$ cat src/rtl/avalon_pio_pkg.sv
// Shared constants and enums for the Avalon-MM PIO/HEX responder.
package avalon_pio_pkg;

  localparam int unsigned ADDR_W = 3;
  localparam int unsigned DATA_W = 8;
  localparam int unsigned CNT_W  = 4;

  typedef enum logic [ADDR_W-1:0] {
    REG_DATA_OUT = 3'd0,
    REG_DATA_IN  = 3'd1,
    REG_IRQ_MASK = 3'd2,
    REG_EDGE_CAP = 3'd3,
    REG_HEX      = 3'd4
  } reg_idx_e;

  typedef enum logic {
    IDLE = 1'b0,
    WAIT = 1'b1
  } state_e;

endpackage

$ cat src/rtl/avalon_pio_responder_if.sv
// Avalon-MM slave-side bus bundle for the PIO responder.
interface avalon_pio_responder_if;
  import avalon_pio_pkg::*;

  logic [ADDR_W-1:0] avs_address;
  logic              avs_byteenable;
  logic              avs_read;
  logic [DATA_W-1:0] avs_readdata;
  logic              avs_write;
  logic [DATA_W-1:0] avs_writedata;
  logic              avs_waitrequest;
  logic              avs_readdatavalid;

  modport master (
    output avs_address, avs_byteenable, avs_read, avs_write, avs_writedata,
    input  avs_readdata, avs_waitrequest, avs_readdatavalid
  );

  modport slave (
    input  avs_address, avs_byteenable, avs_read, avs_write, avs_writedata,
    output avs_readdata, avs_waitrequest, avs_readdatavalid
  );

endinterface

$ cat src/rtl/avalon_read_pipe.sv
// Fixed-latency valid/data delay line; the last data stage holds its value
// between valid beats. Async reset clears everything, flush drops in-flight beats.
module avalon_read_pipe #(
  parameter int unsigned LATENCY = 2,
  parameter int unsigned WIDTH   = 8
) (
  input  logic             clock,
  input  logic             reset,
  input  logic             flush,
  input  logic             in_valid,
  input  logic [WIDTH-1:0] in_data,
  output logic             out_valid,
  output logic [WIDTH-1:0] out_data
);

  logic [LATENCY-1:0] valid_q;
  logic [LATENCY-1:0] valid_d;
  logic [WIDTH-1:0]   data_q [LATENCY];
  logic [WIDTH-1:0]   data_d [LATENCY];

  assign valid_d[0] = in_valid & ~flush;
  assign data_d[0]  = in_valid ? in_data : data_q[0];

  // Data only moves with its valid so every stage keeps the last real beat.
  for (genvar i = 1; i < LATENCY; i++) begin : g_stage
    assign valid_d[i] = valid_q[i-1] & ~flush;
    assign data_d[i]  = valid_q[i-1] ? data_q[i-1] : data_q[i];
  end

  always_ff @(posedge clock or posedge reset) begin
    if (reset) begin
      valid_q <= '0;
      data_q  <= '{default: '0};
    end else begin
      valid_q <= valid_d;
      data_q  <= data_d;
    end
  end

  assign out_valid = valid_q[LATENCY-1];
  assign out_data  = data_q[LATENCY-1];

endmodule

$ cat src/rtl/avalon_pio_responder.sv
// Byte-wide Avalon-MM PIO/HEX responder with wait-states and fixed read latency.
// Optional AVALON_PIO_IRQ_EN builds IRQ_MASK, EDGE_CAP and the level irq.
module avalon_pio_responder
  import avalon_pio_pkg::*;
#(
  parameter int unsigned       WAIT_STATES  = 1,
  parameter int unsigned       READ_LATENCY = 2,
  parameter logic [DATA_W-1:0] OUT_RESET    = 8'h00
) (
  input  logic                   clock,
  input  logic                   reset,
  avalon_pio_responder_if.slave  avs,
  input  logic [DATA_W-1:0]      pio_in,
  output logic [DATA_W-1:0]      pio_out,
  output logic [DATA_W-1:0]      hex_out,
  output logic                   irq
);

  state_e            state;
  state_e            state_nxt;
  logic [CNT_W-1:0]  cnt;
  logic [CNT_W-1:0]  cnt_nxt;
  logic              req;
  logic              waitreq;
  logic              accept;
  logic              wr_en;
  logic              rd_accept;
  reg_idx_e          addr;
  logic [DATA_W-1:0] sync1;
  logic [DATA_W-1:0] sync2;
  logic [DATA_W-1:0] rd_mux;

  assign req  = avs.avs_read | avs.avs_write;
  assign addr = reg_idx_e'(avs.avs_address);

  always_ff @(posedge clock or posedge reset) begin
    if (reset) begin
      state <= IDLE;
      cnt   <= '0;
    end else begin
      state <= state_nxt;
      cnt   <= cnt_nxt;
    end
  end

  // Wait-state sequencer; a request that vanishes mid-wait is dropped silently.
  always_comb begin
    state_nxt = state;
    cnt_nxt   = cnt;
    waitreq   = 1'b0;
    accept    = 1'b0;
    case (state)
      IDLE: begin
        if (req) begin
          if (WAIT_STATES == 0) begin
            accept = 1'b1;
          end else begin
            waitreq   = 1'b1;
            state_nxt = WAIT;
            cnt_nxt   = CNT_W'(1);
          end
        end
      end
      WAIT: begin
        if (!req) begin
          state_nxt = IDLE;
          cnt_nxt   = '0;
        end else if (cnt == CNT_W'(WAIT_STATES)) begin
          accept    = 1'b1;
          state_nxt = IDLE;
          cnt_nxt   = '0;
        end else begin
          waitreq = 1'b1;
          cnt_nxt = cnt + CNT_W'(1);
        end
      end
      default: begin
        state_nxt = IDLE;
        cnt_nxt   = '0;
      end
    endcase
  end

  assign avs.avs_waitrequest = waitreq;

  // A simultaneous read and write is serviced as a write only.
  assign wr_en     = accept & avs.avs_write & avs.avs_byteenable;
  assign rd_accept = accept & avs.avs_read & ~avs.avs_write;

  always_ff @(posedge clock or posedge reset) begin
    if (reset) begin
      sync1 <= '0;
      sync2 <= '0;
    end else begin
      sync1 <= pio_in;
      sync2 <= sync1;
    end
  end

  always_ff @(posedge clock or posedge reset) begin
    if (reset) begin
      pio_out <= OUT_RESET;
      hex_out <= OUT_RESET;
    end else if (wr_en) begin
      case (addr)
        REG_DATA_OUT: pio_out <= avs.avs_writedata;
        REG_HEX:      hex_out <= avs.avs_writedata;
        default:      ;
      endcase
    end
  end

`ifdef AVALON_PIO_IRQ_EN
  logic [DATA_W-1:0] sync3;
  logic [DATA_W-1:0] irq_mask;
  logic [DATA_W-1:0] edge_cap;
  logic [DATA_W-1:0] cap_clr;
  logic [DATA_W-1:0] cap_set;

  assign cap_clr = (wr_en && addr == REG_EDGE_CAP) ? avs.avs_writedata : '0;
  assign cap_set = sync2 & ~sync3;

  // Set has priority over write-1-to-clear on the same bit.
  always_ff @(posedge clock or posedge reset) begin
    if (reset) begin
      sync3    <= '0;
      irq_mask <= '0;
      edge_cap <= '0;
      irq      <= 1'b0;
    end else begin
      sync3    <= sync2;
      edge_cap <= (edge_cap & ~cap_clr) | cap_set;
      irq      <= |(edge_cap & irq_mask);
      if (wr_en && addr == REG_IRQ_MASK) begin
        irq_mask <= avs.avs_writedata;
      end
    end
  end
`else
  assign irq = 1'b0;
`endif

  always_comb begin
    rd_mux = '0;
    case (addr)
      REG_DATA_OUT: rd_mux = pio_out;
      REG_DATA_IN:  rd_mux = sync2;
`ifdef AVALON_PIO_IRQ_EN
      REG_IRQ_MASK: rd_mux = irq_mask;
      REG_EDGE_CAP: rd_mux = edge_cap;
`endif
      REG_HEX:      rd_mux = hex_out;
      default:      rd_mux = '0;
    endcase
  end

  avalon_read_pipe #(
    .LATENCY (READ_LATENCY),
    .WIDTH   (DATA_W)
  ) u_read_pipe (
    .clock     (clock),
    .reset     (reset),
    .flush     (1'b0),
    .in_valid  (rd_accept),
    .in_data   (rd_mux),
    .out_valid (avs.avs_readdatavalid),
    .out_data  (avs.avs_readdata)
  );

endmodule

$ cat src/flat_wrapper.sv
// flat-port wrapper written by rule: the top's interface ports become plain ports
module avalon_pio_responder_flat import avalon_pio_pkg::*;
#(
  parameter int unsigned       WAIT_STATES  = 1,
  parameter int unsigned       READ_LATENCY = 2,
  parameter logic [DATA_W-1:0] OUT_RESET    = 8'h00
)
  (clock, reset, pio_in, pio_out, hex_out, irq, avs_avs_address, avs_avs_byteenable, avs_avs_read, avs_avs_write, avs_avs_writedata, avs_avs_readdata, avs_avs_waitrequest, avs_avs_readdatavalid);
  avalon_pio_responder_if avs_i ();
  input  logic clock;
  input  logic reset;
  input  logic [DATA_W-1:0] pio_in;
  output logic [DATA_W-1:0] pio_out;
  output logic [DATA_W-1:0] hex_out;
  output logic irq;
  input wire logic [$bits(avs_i.avs_address)-1:0] avs_avs_address;
  input wire logic [$bits(avs_i.avs_byteenable)-1:0] avs_avs_byteenable;
  input wire logic [$bits(avs_i.avs_read)-1:0] avs_avs_read;
  input wire logic [$bits(avs_i.avs_write)-1:0] avs_avs_write;
  input wire logic [$bits(avs_i.avs_writedata)-1:0] avs_avs_writedata;
  output wire logic [$bits(avs_i.avs_readdata)-1:0] avs_avs_readdata;
  output wire logic [$bits(avs_i.avs_waitrequest)-1:0] avs_avs_waitrequest;
  output wire logic [$bits(avs_i.avs_readdatavalid)-1:0] avs_avs_readdatavalid;
  assign avs_i.avs_address = avs_avs_address;
  assign avs_i.avs_byteenable = avs_avs_byteenable;
  assign avs_i.avs_read = avs_avs_read;
  assign avs_i.avs_write = avs_avs_write;
  assign avs_i.avs_writedata = avs_avs_writedata;
  assign avs_avs_readdata = avs_i.avs_readdata;
  assign avs_avs_waitrequest = avs_i.avs_waitrequest;
  assign avs_avs_readdatavalid = avs_i.avs_readdatavalid;
  avalon_pio_responder #(.WAIT_STATES(WAIT_STATES), .READ_LATENCY(READ_LATENCY), .OUT_RESET(OUT_RESET)) u_core (.clock(clock), .reset(reset), .avs(avs_i), .pio_in(pio_in), .pio_out(pio_out), .hex_out(hex_out), .irq(irq));
endmodule
$ cat config.mk
export PLATFORM = asap7
export DESIGN_NAME = avalon_pio_responder_flat
export DESIGN_NICKNAME = d
export VERILOG_FILES = /design/src/rtl/avalon_pio_pkg.sv /design/src/rtl/avalon_pio_responder_if.sv /design/src/rtl/avalon_read_pipe.sv /design/src/rtl/avalon_pio_responder.sv /design/src/flat_wrapper.sv
export SDC_FILE = /design/constraint.sdc
export NUM_CORES = 1
export LEC_CHECK = 0
export ABC_AREA = 1
export BUFFER_PORTS_ARGS = -buffer_cell BUFx4_ASAP7_75t_R
export CORE_MARGIN = 1.5
export CORE_UTILIZATION = 25
export CORNER = TC
export DETAILED_ROUTE_END_ITERATION = 10
export PLACE_DENSITY = 0.51
export SYNTH_ARGS = -nofsm -noshare
export SYNTH_HDL_FRONTEND = slang
export SYNTH_SLANG_ARGS = --single-unit
$ cat constraint.sdc
# times in ps, capacitances in fF
create_clock -name clock -period 510 [get_ports clock]
set_clock_uncertainty 15 [all_clocks]
set_input_delay 51 -clock clock [delete_from_list [all_inputs] [get_ports clock]]
set_output_delay 51 -clock clock [all_outputs]
set_load 1 [all_outputs]
Word level (Yosys, flattened, before mapping)

Cells that the tools add are included.
W data, S select, Z words.

Flip-flop bits (word level): 55
Bits of input ports: 24
Output and inout port bits: 27
Logic and storage cells: 36

$add $sub $neg: 1
Equal/unequal tests: 4
Mux-type cells: 12
Bitwise operators: 7
Reductions and logical operators: 3

Operators with widths:

| operator              | count |
|---|---|
| $pmux W8 S3           | 1 |
| $mux W4               | 3 |
| $pmux W4 S2           | 1 |
| $mux W1               | 6 |
| $add A4 B1 Y4 const B | 1 |
| $and A1 B1 Y1         | 4 |
| $eq A4 B1 Y1 const B  | 1 |
| $reduce_and A2 Y1     | 2 |
| $eq A3 B1 Y1 const B  | 1 |
| $eq A3 B3 Y1 const B  | 1 |
| $logic_not A3 Y1      | 1 |
| $ne A2 B1 Y1 const B  | 1 |
| $not A1 Y1            | 2 |
| $pmux W1 S2           | 1 |
| $or A1 B1 Y1          | 1 |

Logic depth before layout (Yosys ltp)

Gate-level depths: netlist (run 1).

Depth in word-level cells: 7
Mapped depth: 7
Gate-level depth less buffers: 6

Cells and area by module

Synthesis (run 1) repeated with hierarchy kept, for this count alone.

Cell total of the unflattened synthesis: 291
Area, all modules: 43.813 um^2

Modules (own cells, without submodules):

| module               | times used | cells each | area each (um^2) | seq. area each (um^2) |
|---|---|---|---|---|
| avalon_pio_responder | 1          | 199        | 30.735           | 14.026 |
| avalon_read_pipe     | 1          | 92         | 13.078           | 6.823 |

Worst setup path before layout (run 1)

Ideal clock, no wire load.

Path type: reg2reg
Start point: register u_core.cnt[0]
End point: register u_core.hex_out[4]
Library setup time: 21.3 ps
Arrival: 214.5 ps
Data required time: 473.7 ps
Slack: 259.2 ps
Stages on the path, launching flop included: 8
Path buffers: 1
Clock period less this slack: 250.8 ps
Cell sequence: DFFASRHQNx1 -> INVx4 -> NAND2x2 -> NOR2x2 -> NAND3x2 -> BUFx6f -> OAI21x1 -> NAND2x2

Word-level cells in the longest chain between the ends: 7

Ends and longest elaborated chain:

| what                        | line                        | text |
|---|---|---|
| start: declaration          | avalon_pio_responder.sv:21  | `logic [CNT_W-1:0] cnt;` |
| start signal: assignment    | avalon_pio_responder.sv:42  | `cnt <= cnt_nxt;` |
| $eq A4 B1 Y1                | avalon_pio_responder.sv:68  | `end else if (cnt == CNT_W'(WAIT_STATES)) begin` |
| $mux W1                     | avalon_pio_responder.sv:68  |  |
| $mux W1                     | avalon_pio_responder.sv:65  | `if (!req) begin` |
| $mux W1                     | avalon_pio_responder.sv:52  | `case (state)` |
| $and A1 B1 Y1 (2 in a row)  | avalon_pio_responder.sv:87  | `assign wr_en = accept & avs.avs_write & avs.avs_byteenable;` |
| $reduce_and A2 Y1 (no line) | -                           |  |
| end signal: assignment      | avalon_pio_responder.sv:107 | `REG_HEX: hex_out <= avs.avs_writedata;` |
| end: declaration            | avalon_pio_responder.sv:15  | `output logic [DATA_W-1:0] hex_out,` |

Every way passes these cells.
A chain may end at the register's enable or synchronous reset.

Worst setup path in the final report (run 1)

Start point: register u_core.cnt[1]
End point: output port avs_avs_waitrequest

Word-level cells in the longest chain between the ends: 4

Ends and longest elaborated chain:

| what             | line                       | text |
|---|---|---|
| $eq A4 B1 Y1     | avalon_pio_responder.sv:68 |  |
| $mux W1          | avalon_pio_responder.sv:68 |  |
| $mux W1          | avalon_pio_responder.sv:65 |  |
| $pmux W1 S2      | avalon_pio_responder.sv:52 |  |
| end: declaration | flat_wrapper.sv:22         | `output wire logic [$bits(avs_i.avs_waitrequest)-1:0] avs_avs_waitrequest;` |

Every way passes these cells.

==> impl_metrics.prom, run 1 <==
# TYPE chip_impl_metric gauge
chip_impl_info{name="outcome",value="finished, final reports clean"} 1
chip_impl_metric{name="multiInputGateArea",unit="um2"} 15.83
chip_impl_metric{name="ff_latch_area",unit="um2"} 20.85
chip_impl_info{name="highest_layer",value="M5"} 1
chip_impl_metric{name="maximum_vdd_drop",unit="mV"} 1.594
chip_impl_metric{name="postLayoutCellArea",unit="um2"} 51.25
chip_impl_metric{name="route.m4.wl",unit="um"} 56
chip_impl_metric{name="nFillCells",unit=""} 754
chip_impl_metric{name="drt-wirelength-per-cell",unit="um"} 1.629
chip_impl_metric{name="num_antenna_cells",unit=""} 0
chip_impl_metric{name="cts_buffers",unit=""} 5
chip_impl_metric{name="number_of_instances_in_the_synthesized_netlist",unit=""} 253
chip_impl_metric{name="fin_util",unit="%"} 32.52
chip_impl_metric{name="finalPower",unit="mW"} 0.4431
chip_impl_metric{name="ys_warn_count",unit=""} 1
chip_impl_metric{name="fmax",unit="GHz"} 2.814
chip_impl_metric{name="placed_cells_incl_taps",unit=""} 432
chip_impl_metric{name="critical_path_required",unit="ps"} 444
chip_impl_metric{name="worst_path_largest_cell_delay",unit="ps"} 87
chip_impl_metric{name="hold_viol",unit=""} 0
chip_impl_info{name="critical-path-top-cell-by-count",value="NOR2x1_ASAP7_75t_R"} 1
chip_impl_metric{name="ys_seq_elements",unit=""} 55
chip_impl_metric{name="dpl_worst_slack",unit="ps"} 217.3
chip_impl_metric{name="m3RoutedLength",unit="um"} 352
chip_impl_metric{name="final.setup.worst_slack",unit="ps"} 154.7
chip_impl_metric{name="yosysSeqAreaShare",unit="%"} 51.68
chip_impl_metric{name="total_number_of_h_tree_levels",unit=""} 2
chip_impl_metric{name="maxCapViolations",unit=""} 0
chip_impl_metric{name="globalRouteTotalUtil",unit="%"} 3.994
chip_impl_metric{name="yosysTopAreaCellShare",unit="%"} 51.68
chip_impl_metric{name="timing.critical_path.fanout_max",unit=""} 9
chip_impl_info{name="synthDominantAreaCellType",value="DFFASRHQNx1_ASAP7_75t_R"} 1
chip_impl_metric{name="maxSlewViolCount",unit=""} 0
chip_impl_metric{name="antenna_violating_nets_post_route",unit=""} 0
chip_impl_metric{name="synthesis.area",unit="um2"} 40.34
chip_impl_info{name="slowest_stage",value="DFFASRHQNx1_ASAP7_75t_R"} 1
chip_impl_metric{name="drtPass1Iterations",unit=""} 2
chip_impl_metric{name="time_the_worst_path_needs_with_i_o_delays_and_setup",unit="ps"} 355.3
chip_impl_info{name="tritoncts",value="built"} 1
chip_impl_info{name="crit_type",value="flop to output pin"} 1
chip_impl_metric{name="gp_weighted_congestion",unit=""} 0.5189
chip_impl_metric{name="layoutNonFillerInstCount",unit=""} 461
chip_impl_metric{name="initial_utilization",unit="%"} 25.60
chip_impl_metric{name="synth_to_layout_area_growth",unit="%"} 27.03
chip_impl_info{name="worst_hold_path_type",value="input pin to flop"} 1
chip_impl_metric{name="totalWireLength",unit="um"} 751
chip_impl_info{name="synth.top_cells.by_area",value="DFFASRHQNx1_ASAP7_75t_R (52%), OAI21x1_ASAP7_75t_R (7.2%), NAND3x1_ASAP7_75t_R (6.4%)"} 1
chip_impl_metric{name="report.final.setup_viol",unit=""} 0
chip_impl_metric{name="final_layout_size_suffix_gt1_share",unit="%"} 28.73
chip_impl_metric{name="design.die.area",unit="um2"} 246.6
chip_impl_metric{name="syn_avg_cell_area",unit="um2"} 0.1595
chip_impl_metric{name="timing.final.crit_share",unit="%"} 69.67
chip_impl_metric{name="viasPerCell",unit=""} 5.223
chip_impl_metric{name="floorplan.rows",unit=""} 46
chip_impl_metric{name="die_height",unit="um"} 15.70
chip_impl_metric{name="ys_types",unit=""} 24
chip_impl_metric{name="grt_overflow",unit=""} 0
chip_impl_info{name="clk_root_buffer_cell",value="BUFx4_ASAP7_75t_R"} 1
chip_impl_metric{name="leakage",unit="nW"} 32.23
chip_impl_metric{name="die_width",unit="um"} 15.70
chip_impl_info{name="timing.critical_path.cells",value="INVx4 > NOR2x2 > NAND2x2 > NOR2x1 > NOR2x1 > BUFx4"} 1
chip_impl_metric{name="nets",unit=""} 392
chip_impl_metric{name="slew_headroom",unit="%"} 25.24
chip_impl_metric{name="largest_net_degree_at_the_start_of_global_routing",unit=""} 56
chip_impl_metric{name="via_count_of_the_first_global_routing_pass",unit=""} 2403
chip_impl_info{name="startpoint_types",value="flop"} 1
chip_impl_info{name="unrepaired_setup_endpoints_after_global_routing",value="false"} 1
chip_impl_info{name="mostFrequentLayoutCells",value="DFFASRHQNx1_ASAP7_75t_R (55), TIEHIx1_ASAP7_75t_R (55), BUFx4_ASAP7_75t_R (54)"} 1
chip_impl_metric{name="coreArea",unit="um2"} 157.6
chip_impl_metric{name="routed-via-count",unit=""} 2408
chip_impl_info{name="crit_path_end_kind",value="output pin"} 1
chip_impl_metric{name="pin_count",unit=""} 51
chip_impl_metric{name="critPathArrivalTime",unit="ps"} 289
chip_impl_metric{name="cell_area_placed",unit="um2"} 48.84
chip_impl_metric{name="clkLatencyLatePin",unit="ps"} 61
chip_impl_metric{name="power_density",unit="mW/mm2"} 8646
chip_impl_metric{name="cts.path.max_buffers",unit=""} 2
chip_impl_metric{name="cts_num_sinks",unit=""} 55
chip_impl_metric{name="grt_first_pass_wirelength",unit="um"} 1215
chip_impl_metric{name="timing.setup.tns",unit="ps"} 0
chip_impl_metric{name="worst_pin_slew",unit="ps"} 239.2
chip_impl_metric{name="io_buffers",unit=""} 49
chip_impl_metric{name="place.detailed.hpwl",unit="um"} 561.8
chip_impl_metric{name="detail_route.iter0.violations",unit=""} 40
chip_impl_metric{name="clk_pin_slew_worst_paths",unit="ps"} 31
chip_impl_metric{name="wirelength_m2",unit="um"} 313
chip_impl_metric{name="hold-worst-slack",unit="ps"} 3.274
chip_impl_metric{name="drcViolationCount",unit=""} 0
## layer usage
| layer | up-vias | track usage (%) |
|---|---|---|
| M1 | 953 | - |
| M2 | 1335 | 8.672 |
| M3 | 90 | 7.382 |
| M4 | 30 | 1.964 |
| M5 | 0 | 1.587 |
| M6 | 0 | 0 |
| M7 | - | 0 |
## critical path: cells and delay by family, from the launching register on
family        cells  cell delay [ps]
simple gates      4               91
flops             1               87
buf+inv           2               50
## cell type report
| cell class | instances | share of cell area [%] |
|---|---|---|
| Clock buffer | 7 | 1.536 |
| Multi-Input combinational cell | 137 | 30.90 |
| Clock inverter | 1 | 0.1707 |
| Sequential cell | 55 | 40.68 |
| Timing Repair Buffer | 70 | 12.75 |
| Tap cell | 92 | 5.235 |
| Tie cell | 56 | 4.780 |
| Inverter | 43 | 3.954 |
## flip-flops by register name, summed over array words and instances (netlist names)
name / count
u_core.cnt: 4
u_core.hex_out: 8
u_core.pio_out: 8
u_core.state: 1
u_core.sync1: 8
u_core.sync2: 8
u_core.u_read_pipe.data_q: 8
u_core.u_read_pipe.out_data: 8
u_core.u_read_pipe.valid_q: 2
## path summary, 6_finish.rpt
check                                     startpoint                                        to  slack, ps  cells past startpoint
min reg2reg                u_core.sync1[3]$_DFF_PP0_                 u_core.sync2[3]$_DFF_PP0_         27                      1
max                        u_core.cnt[1]$_DFFE_PP0P_                       avs_avs_waitrequest        155                      6
max in group asynchronous                      reset             u_core.pio_out[2]$_DFFE_PP0P_        399                      2
min in group asynchronous                      reset                 u_core.cnt[2]$_DFFE_PP0P_         34                      2
max reg2reg                u_core.cnt[0]$_DFFE_PP0P_  u_core.u_read_pipe.data_q[9]$_DFFE_PP0P_        218                      6
min                             avs_avs_writedata[0]             u_core.pio_out[0]$_DFFE_PP0P_          3                      3
## cells by family (layout without fill, tap and decap cells)
family / after synthesis / in the layout / share of synthesized area (%)
flip-flops: 55 / 55 / 51.68
AO/OA/AOI/OAI: 55 / 55 / 15.25
AND/OR/NAND/NOR: 82 / 82 / 24.00
other: 2 / 56 / 0.2168
buffers and inverters: 59 / 121 / 8.854
## repair_timing
item / CTS / global route
hold buffers: 17 / 4
hold endpoints to repair: 9 / 6
gates resized for setup: 0 / 0
setup buffers: 0 / 0
## cells in the mapped netlist, drive strengths merged
| library cell | number |
|---|---|
| TIEHI | 1 |
| NOR3 | 1 |
| OAI21 | 25 |
| OAI22 | 10 |
| NAND2 | 34 |
| INV | 43 |
| OA21 | 2 |
| DFFASRHQN | 55 |
| TIELO | 1 |
| AND2 | 2 |
| BUF | 16 |
| NAND3 | 17 |
| AND3 | 1 |
| AO21 | 18 |
| NOR2 | 27 |
## where the power goes
part	switching (mW)	internal, mW
registers	0.0301	0.154
logic	0.0996	0.0893
clock network	0.0408	0.0290
total	0.170	0.273
Power figures use the tool's default switching activity.
==> run 2: changes to the inputs <==
Settings changed: PLACE_DENSITY 0.51 to 0.52.
Clock period 510 ps to 320 ps, I/O delays scaled along.
==> run 2 against run 1 <==
Compared with the run above: worst setup slack got worse by 140 ps; via count increased by 7.1%; sequential power up 56%; critical endpoint unchanged; first-iteration DRC count shrank 7.5%; wire length up 6.5%; critical path type unchanged; clock power rose by 60%; sequential share of layout area is 1.9 points lower; final area is 4.9% higher.
==> impl_metrics.prom, run 2 (synthesized netlist as in run 1, its figures left out) <==
# TYPE chip_impl_metric gauge
chip_impl_metric{name="time_the_worst_path_needs_with_i_o_delays_and_setup",unit="ps"} 307.0
chip_impl_info{name="mostFrequentLayoutCells",value="DFFASRHQNx1_ASAP7_75t_R (55), TIEHIx1_ASAP7_75t_R (55), BUFx4_ASAP7_75t_R (54)"} 1
chip_impl_metric{name="switching_share",unit="%"} 38.69
chip_impl_metric{name="nets",unit=""} 423
chip_impl_metric{name="timing.setup.tns",unit="ps"} 0
chip_impl_info{name="crit_path_end_kind",value="output pin"} 1
chip_impl_metric{name="gp_weighted_congestion",unit=""} 0.5135
chip_impl_metric{name="antenna_violating_nets_post_route",unit=""} 0
chip_impl_info{name="crit_type",value="flop to output pin"} 1
chip_impl_info{name="clk_root_buffer_cell",value="BUFx4_ASAP7_75t_R"} 1
chip_impl_metric{name="io_buffers",unit=""} 49
chip_impl_metric{name="drt-wirelength-per-cell",unit="um"} 1.626
chip_impl_metric{name="largest_net_degree_at_the_start_of_global_routing",unit=""} 32
chip_impl_metric{name="worst_pin_slew",unit="ps"} 140.6
chip_impl_metric{name="floorplan.rows",unit=""} 46
chip_impl_metric{name="report.final.setup_viol",unit=""} 0
chip_impl_metric{name="design.die.area",unit="um2"} 246.6
chip_impl_metric{name="hold_viol",unit=""} 0
chip_impl_info{name="unrepaired_setup_endpoints_after_global_routing",value="false"} 1
chip_impl_metric{name="timing.critical_path.fanout_max",unit=""} 9
chip_impl_metric{name="maxSlewViolCount",unit=""} 0
chip_impl_metric{name="total_number_of_h_tree_levels",unit=""} 2
chip_impl_metric{name="cts_buffers",unit=""} 5
chip_impl_metric{name="placed_cells_incl_taps",unit=""} 436
chip_impl_metric{name="grt_overflow",unit=""} 0
chip_impl_metric{name="drcViolationCount",unit=""} 0
chip_impl_metric{name="pwr-share-clk",unit="%"} 15.4
chip_impl_metric{name="critPathArrivalTime",unit="ps"} 260
chip_impl_info{name="critPathTopFamily",value="flip-flops"} 1
chip_impl_metric{name="seq_power_share",unit="%"} 39.4
chip_impl_metric{name="timing.final.crit_share",unit="%"} 95.94
chip_impl_metric{name="fmax",unit="GHz"} 3.257
chip_impl_metric{name="maxCapViolations",unit=""} 0
chip_impl_metric{name="netSwitchingPower",unit="mW"} 0.2817
chip_impl_metric{name="maximum_vdd_drop",unit="mV"} 2.572
chip_impl_metric{name="die_width",unit="um"} 15.70
chip_impl_metric{name="die_height",unit="um"} 15.70
chip_impl_metric{name="leakage",unit="nW"} 35.21
chip_impl_metric{name="cts_num_sinks",unit=""} 55
chip_impl_metric{name="comb_power_share",unit="%"} 45.2
chip_impl_metric{name="reg2reg_slack",unit="ps"} 47
chip_impl_metric{name="cts.path.max_buffers",unit=""} 2
chip_impl_metric{name="drtPass1Iterations",unit=""} 2
chip_impl_metric{name="routed-via-count",unit=""} 2580
chip_impl_metric{name="nFillCells",unit=""} 754
chip_impl_info{name="critical-path-top-cell-by-count",value="NOR2x2_ASAP7_75t_R"} 1
chip_impl_metric{name="layoutNonFillerInstCount",unit=""} 492
chip_impl_metric{name="worst_path_largest_cell_delay",unit="ps"} 77
chip_impl_metric{name="detail_route.iter0.violations",unit=""} 37
chip_impl_metric{name="pin_count",unit=""} 51
chip_impl_info{name="startpoint_types",value="flop"} 1
chip_impl_metric{name="num_antenna_cells",unit=""} 0
chip_impl_metric{name="clkLatencyLatePin",unit="ps"} 61
chip_impl_metric{name="place.detailed.hpwl",unit="um"} 600.4
chip_impl_metric{name="slew_headroom",unit="%"} 56.07
chip_impl_metric{name="synth_to_layout_area_growth",unit="%"} 33.25
chip_impl_metric{name="via_count_of_the_first_global_routing_pass",unit=""} 2529
chip_impl_info{name="slowest_stage",value="DFFASRHQNx1_ASAP7_75t_R"} 1
chip_impl_info{name="tritoncts",value="built"} 1
chip_impl_metric{name="hold-worst-slack",unit="ps"} 2.026
chip_impl_info{name="worst_hold_path_type",value="input pin to flop"} 1
chip_impl_metric{name="clk_pin_slew_worst_paths",unit="ps"} 30
chip_impl_metric{name="worst-path-buf-inv",unit=""} 2
chip_impl_metric{name="power.internal",unit="mW"} 0.4462
chip_impl_metric{name="globalRouteTotalUtil",unit="%"} 4.162
chip_impl_metric{name="initial_utilization",unit="%"} 25.60
chip_impl_metric{name="critical_path_required",unit="ps"} 273
chip_impl_metric{name="coreArea",unit="um2"} 157.6
chip_impl_metric{name="totalWireLength",unit="um"} 800
chip_impl_metric{name="power_density",unit="mW/mm2"} 13540
chip_impl_metric{name="grt_first_pass_wirelength",unit="um"} 1285
chip_impl_metric{name="final_layout_size_suffix_gt1_share",unit="%"} 34.50
chip_impl_info{name="outcome",value="finished, final reports clean"} 1
chip_impl_info{name="timing.critical_path.cells",value="INVx4 > NOR2x2 > NAND2x2 > NOR2x2 > NOR2x1 > BUFx4"} 1
chip_impl_metric{name="viasPerCell",unit=""} 5.244
[run 2: final timing paths]
kind,startpoint,end,cells after the start
worst max-delay path,u_core.cnt[1]$_DFFE_PP0P_,avs_avs_waitrequest,6
worst min-delay path,avs_avs_writedata[1],u_core.hex_out[1]$_DFFE_PP0P_,4
worst max register to register,u_core.cnt[0]$_DFFE_PP0P_,u_core.u_read_pipe.data_q[9]$_DFFE_PP0P_,8
worst min register to register,u_core.sync1[0]$_DFF_PP0_,u_core.sync2[0]$_DFF_PP0_,1
max in group asynchronous,reset,u_core.u_read_pipe.data_q[14]$_DFFE_PP0P_,4
min in group asynchronous,reset,u_core.state$_DFF_PP0_,3
[run 2: area by class of cell]
cell class              count  area (um2)  area share, %
clock inverters             2      0.1750         0.3255
well taps                  92       2.683          4.991
multi-input cells         137       15.89          29.56
flip-flops and latches     55       20.85          38.78
inverters                  43       2.027          3.770
repair buffers            101       8.967          16.68
clock buffers               6      0.7144          1.329
tie cells                  56       2.449          4.557
[run 2: power groups by stage]
stage                     Combinational, mW  Sequential, mW  Clock [mW]
after floorplan                       0.221           0.292           0
after global placement                0.308           0.296           0
after detailed placement              0.311           0.297           0
after CTS                             0.333           0.288       0.115
after global routing                  0.348           0.292       0.121
final                                 0.329           0.287       0.112
[run 2: routing by layer]
metal | vias up | wire length [um] | GRT usage [%]
M1 | 1015 | - | -
M2 | 1430 | 310 | 8.674
M3 | 106 | 395 | 8.286
M4 | 29 | 66 | 1.996
M5 | 0 | 26 | 1.323
M6 | 0 | 0 | 0
M7 | - | 0 | 0
[run 2: through the flow]
step	power [mW]	util [%]	setup slack, ps	instance area [um2]
after floorplan	0.5136	-	69.18	42.70
after global placement	0.6044	31.25	56.69	49.25
after detailed placement	0.6080	31.25	50.93	49.25
after CTS	0.7357	33.92	10.25	53.46
after global routing	0.7607	34.11	1.370	53.76
final	0.7279	34.11	12.99	53.76
[run 2: timing repair]
item / in CTS / in global routing
hold endpoints to repair: 57 / 6
hold buffers: 40 / 4
setup buffers: 4 / 0
setup endpoints to repair: 1 / 0
resized for setup: 1 / 0
[run 2: worst register-to-register path, stage delays in order (launching register included)]
cell and delay (ps):
DFFASRHQNx1_ASAP7_75t_R 74, BUFx3_ASAP7_75t_R 31, INVx4_ASAP7_75t_R 12, NAND2x2_ASAP7_75t_R 12, NOR2x2_ASAP7_75t_R 16, AND3x1_ASAP7_75t_R 27
BUFx3_ASAP7_75t_R 33, OAI21x1_ASAP7_75t_R 22, NAND2x1_ASAP7_75t_R 14
